===== src/rtl/oneshot_multi.sv =====
// Multi-channel edge-triggered one-shot with width, guard gap and retrigger.
// Define ONESHOT_MULTI_SYNC_EN to add a 2-flop trig synchronizer.
module oneshot_multi #(
  parameter int CH     = 4,
  parameter int PW_W   = 8,
  parameter int GAP    = 0,
  parameter int RETRIG = 0
) (
  input  logic              clk,
  input  logic              rst_n,
  input  logic [CH-1:0]     trig,
  input  logic [2*CH-1:0]   edge_sel,
  input  logic [PW_W-1:0]   pw,
  input  logic [CH-1:0]     clr_miss,
  output logic [CH-1:0]     shot,
  output logic [CH-1:0]     busy,
  output logic [CH-1:0]     miss
);

  typedef enum logic [1:0] {
    IDLE,
    PULSE,
    GUARD
  } st_t;

  localparam logic [PW_W-1:0] GAP_LD =
    PW_W'(GAP > 0 ? GAP - 1 : 0);

  logic [CH-1:0]   tin;
  logic [CH-1:0]   hist;
  logic [CH-1:0]   rise;
  logic [CH-1:0]   fall;
  logic [1:0]      arm_cnt;
  logic            armed;
  logic [PW_W-1:0] ld;

`ifdef ONESHOT_MULTI_SYNC_EN
  localparam int ARM_N = 3;
  logic [CH-1:0] s1;
  logic [CH-1:0] s2;

  always_ff @(posedge clk or negedge rst_n) begin
    if (!rst_n) begin
      s1 <= '0;
      s2 <= '0;
    end else begin
      s1 <= trig;
      s2 <= s1;
    end
  end

  assign tin = s2;
`else
  localparam int ARM_N = 1;
  assign tin = trig;
`endif

  // armed rises only after the input pipeline holds real samples
  always_ff @(posedge clk or negedge rst_n) begin
    if (!rst_n) begin
      hist    <= '0;
      arm_cnt <= '0;
      armed   <= 1'b0;
    end else begin
      hist <= tin;
      if (!armed) begin
        arm_cnt <= arm_cnt + 2'd1;
        armed   <= (arm_cnt == 2'(ARM_N - 1));
      end
    end
  end

  assign rise = tin & ~hist;
  assign fall = ~tin & hist;
  assign ld   = (pw == '0) ? '0 : pw - 1'b1;

  for (genvar i = 0; i < CH; i++) begin : g_ch
    st_t             st;
    st_t             st_n;
    logic [PW_W-1:0] cnt;
    logic [PW_W-1:0] cnt_n;
    logic            hit;
    logic            set;
    logic            shot_q;
    logic            busy_q;
    logic            miss_q;

    always_comb begin
      hit = 1'b0;
      unique case (edge_sel[2*i +: 2])
        2'b00: hit = rise[i];
        2'b01: hit = fall[i];
        2'b10: hit = rise[i] | fall[i];
        2'b11: hit = 1'b0;
      endcase
      hit = hit & armed;
    end

    always_comb begin
      st_n  = st;
      cnt_n = cnt;
      set   = 1'b0;
      unique case (st)
        IDLE: begin
          if (hit) begin
            st_n  = PULSE;
            cnt_n = ld;
          end
        end
        PULSE: begin
          if (hit && RETRIG != 0) begin
            cnt_n = ld;
          end else begin
            set = hit;
            if (cnt == '0) begin
              st_n  = (GAP > 0) ? GUARD : IDLE;
              cnt_n = GAP_LD;
            end else begin
              cnt_n = cnt - 1'b1;
            end
          end
        end
        GUARD: begin
          set = hit;
          if (cnt == '0) begin
            st_n = IDLE;
          end else begin
            cnt_n = cnt - 1'b1;
          end
        end
        default: st_n = IDLE;
      endcase
    end

    always_ff @(posedge clk or negedge rst_n) begin
      if (!rst_n) begin
        st     <= IDLE;
        cnt    <= '0;
        shot_q <= 1'b0;
        busy_q <= 1'b0;
        miss_q <= 1'b0;
      end else begin
        st     <= st_n;
        cnt    <= cnt_n;
        shot_q <= (st_n == PULSE);
        busy_q <= (st_n != IDLE);
        miss_q <= set | (miss_q & ~clr_miss[i]);
      end
    end

    assign shot[i] = shot_q;
    assign busy[i] = busy_q;
    assign miss[i] = miss_q;
  end

endmodule

===== config.mk =====
export PLATFORM = ihp-sg13g2
export DESIGN_NAME = oneshot_multi
export DESIGN_NICKNAME = d
export VERILOG_FILES = /design/src/rtl/oneshot_multi.sv
export SDC_FILE = /design/constraint.sdc
export NUM_CORES = 1
export LEC_CHECK = 0
export BUFFER_PORTS_ARGS = -buffer_cell sg13g2_buf_1
export CORE_ASPECT_RATIO = 0.5
export CORE_UTILIZATION = 50
export DETAILED_ROUTE_END_ITERATION = 6
export GPL_TIMING_DRIVEN = 0
export PLACE_DENSITY = 0.67
export SYNTH_ARGS = -nofsm -noshare
export SYNTH_HDL_FRONTEND = slang
export SYNTH_SLANG_ARGS = --single-unit

===== constraint.sdc =====
create_clock -name clk -period 2.9 [get_ports clk]
set_clock_uncertainty 0.15 [all_clocks]
set_input_delay 0.58 -clock clk [delete_from_list [all_inputs] [get_ports clk]]
set_output_delay 0.58 -clock clk [all_outputs]
set_load 0.02 [all_outputs]

==> run_results.csv <==
group,metric,value,unit
sta,tightest_slew,0.4705,ns
worst_setup_path,crit_buf_inv,1,
die,die_x,199.7,µm
pwr,p_leak,378.9,nW
synthesis,ys_types,34,
synthesis,synthFlopType,"dfrbpq_1",
grt,grt_pass1_vias,3650,
clock_network,cts_tree,"built",
drt,wl_metal4,436,µm
place,gp_congestion,0.4833,
sta,final.setup.tns,0,ns
clock_network,clock_path_buffers,2,
worst_setup_path,end_kind,"flip-flop",
sta,final_hold_viol_count,0,
worst_setup_path,path_class,"in2reg",
die,initial_core_util,0.5202,
grt,grt_pass1_wl,21.65,mm
drt,route.metal3.wl,6.479,mm
sta,drv_fanout,0,
drt,drtIter0Drc,212,
worst_setup_path,crit_fanout,5,
synthesis,synthTopCellsByCount,"o21ai_1, nor2_1, dfrbpq_1",
die,row_count,21,
die,nWellTaps,0,
worst_setup_path,path_cells,"buf_1, nor4_2, nand2b_1, o21ai_1, o21ai_1, a221oi_1, a21o_1",
synthesis,synth_top_cell_area_share,0.3975,
worst_setup_path,cp_data_arrival_time,1.88,ns
grt,gr-total-overflow,0,
pwr,peakVddDrop,0.005544,V
grt,grt_max_degree,9,
pwr,p_per_area,366.0,nW/µm²
finish,diodes,0,
place,dpl.hpwl,10.03,mm
drt,routedWlPerCell,23.75,µm
drt,num_vias,3619,
synthesis,synth-seq-cells,55,
clock_network,cts.clk_slew.worst_paths,0.03,ns
sta,slew_headroom,0.8124,
drt,wirelength,13.20,mm
clock_network,hold_buffers,0,
synthesis,yosysTopAreaCell,"dfrbpq_1",
finish,drive_gt1_frac,0.06115,
clock_network,root_buffer,"buf_8",
synthesis,ys_warn_count,1,
sta,fin_crit,1.965,ns
worst_setup_path,crit_slowest_cell,"o21ai_1",
drt,ant_nets,0,
worst_setup_path,cp-start-kind,"input pin",
die,dieArea,23430,µm²
drt,drt-metal2-wl,6.287,mm
sta,slew_violations,0,
place,io_buffers,37,
finish,finalNetCount,583,
drt,routed_via_density,6.509,
clock_network,htree_levels,3,
drt,first_pass_iters,4,
drt,drcViolationCount,0,
synthesis,synth_area,6779,µm²
synthesis,syn_area_per_cell,14.18,µm²
worst_setup_path,cpMostUsedCell,"o21ai_1",
synthesis,synth.area.top_cells,"dfrbpq_1, o21ai_1, nor2_1, a21oi_1, a221oi_1",
worst_setup_path,cpPeakStageDelay,0.41,ns
sta,fin_crit_sh,0.6777,
synthesis,ys_seq_area_frac,0.3975,
synthesis,synth_nets,504,
clock_network,cts_resized,0,
run_status,status,"finished, final reports clean",
sta,holdWs,0.1292,ns
sta,rsz0062_at_grt,"false",
die,die_y,117.3,µm
flow_run,maxCapViolCount,0,
clock_network,cts_made_buffers,9,
die,coreArea,13030,µm²
grt,grt_usage,0.07816,
synthesis,syn_inst,478,
finish,area_growth,10.49,%
sta,setup_viol,0,
synthesis,synth.most_common_cell,"o21ai_1",
worst_setup_path,cp.required,2.82,ns
worst_hold_path,hold_class,"reg2reg",
die,pin_count,38,
clock_network,postCtsSetupBuffers,0,
worst_setup_path,path_delay_family,"compound AO/OA/AOI/OAI gates",
sta,clock.fmax,508.8,MHz
clock_network,cts.sinks,55,
clock_network,clk_latency,0.18,ns
grt,antenna_found_initial,0,
-- metrics by stage --
step	cell area, µm²	cells	utilization	total power [mW]	worst slack (ns)
finish	7490	556	0.5748	2.741	0.9347
global route	7490	556	0.5748	2.912	0.7635
CTS	7490	556	0.5748	2.748	0.9391
detailed placement	7272	546	0.5581	2.318	0.7463
global placement	7047	515	0.5408	2.279	0.5138
floorplan	6779	478	-	2.085	1.202
-- cells by family (layout without fill, tap and decap cells) --
family,count (synthesis),in the layout,share of synthesized area
flip-flops,55,55,0.3975
AO/OA/AOI/OAI,141,141,0.2082
multiplexers,10,10,0.02677
AND/OR/NAND/NOR,206,206,0.2768
XOR/XNOR,8,8,0.01713
buffers and inverters,58,136,0.07361
-- power by group --
| group | internal (mW) | switching [mW] |
|---|---|---|
| clock network | 0.230 | 0.187 |
| logic | 0.413 | 0.500 |
| registers | 1.30 | 0.107 |
| total | 1.95 | 0.794 |
-- cell usage in the layout, fill, tap and decap left out, types with 4 or more instances in the layout --
cell	Yosys	layout
buf_4	5	5
buf_8	3	12
nor2_1	56	56
nor2b_1	20	20
nand3b_1	8	8
o21ai_1	77	77
a22oi_1	8	8
nand2_1	21	21
nor4_1	9	9
buf_2	8	8
nand4_1	5	5
xor2_1	4	4
buf_1	29	97
a221oi_1	16	16
a21o_1	7	7
and2_1	17	17
mux2_1	10	10
or2_1	6	6
dfrbpq_1	55	55
a21oi_1	32	32
inv_1	12	13
nand2b_1	20	20
or4_1	4	4
xnor2_1	4	4
nand3_1	8	8
nor3_1	20	20
-- final timing paths --
| kind | startpoint | to | slack, ns | cells after the start |
|---|---|---|---|---|
| max | pw[1] | g_ch[3].cnt[4]$_DFFE_PN0P_ | 0.93 | 7 |
| min | arm_cnt[1]$_DFFE_PN0N_ | armed$_DFF_PN0_ | 0.13 | 1 |
| max reg2reg | armed$_DFF_PN0_ | g_ch[0].cnt[3]$_DFFE_PN0P_ | 0.97 | 10 |
| min reg2reg | arm_cnt[1]$_DFFE_PN0N_ | armed$_DFF_PN0_ | 0.13 | 1 |
| max in group asynchronous | rst_n | g_ch[1].busy_q$_DFF_PN0_ | 1.46 | 4 |
| min in group asynchronous | rst_n | g_ch[2].st[0]$_DFF_PN0_ | 0.79 | 3 |
-- state kept, by name, summed over array words and instances (netlist names) --
name / count
g_ch.busy_q: 4
hist: 4
g_ch.shot_q: 3
armed: 1
arm_cnt: 2
g_ch.cnt: 32
g_ch.st: 5
g_ch.miss_q: 4
-- layout make-up --
cell class                      count  area (µm²)
Inverter                           13       72.58
Buffer                             45       426.4
Clock inverter                      1       5.443
Timing Repair Buffer               68       493.5
Clock buffer                        9       212.3
Sequential cell                    55        2694
Multi-Input combinational cell    365        3585
Fill cell                         745        5541
-- metal layers --
metal	up-vias	share of wire	global-route usage
Metal2	1640	0.48	0.1768
Metal3	104	0.49	0.1391
Metal4	0	0.033	0
Metal1	1875	-	-
Metal5	-	0	0
Power figures use the tool's default switching activity.
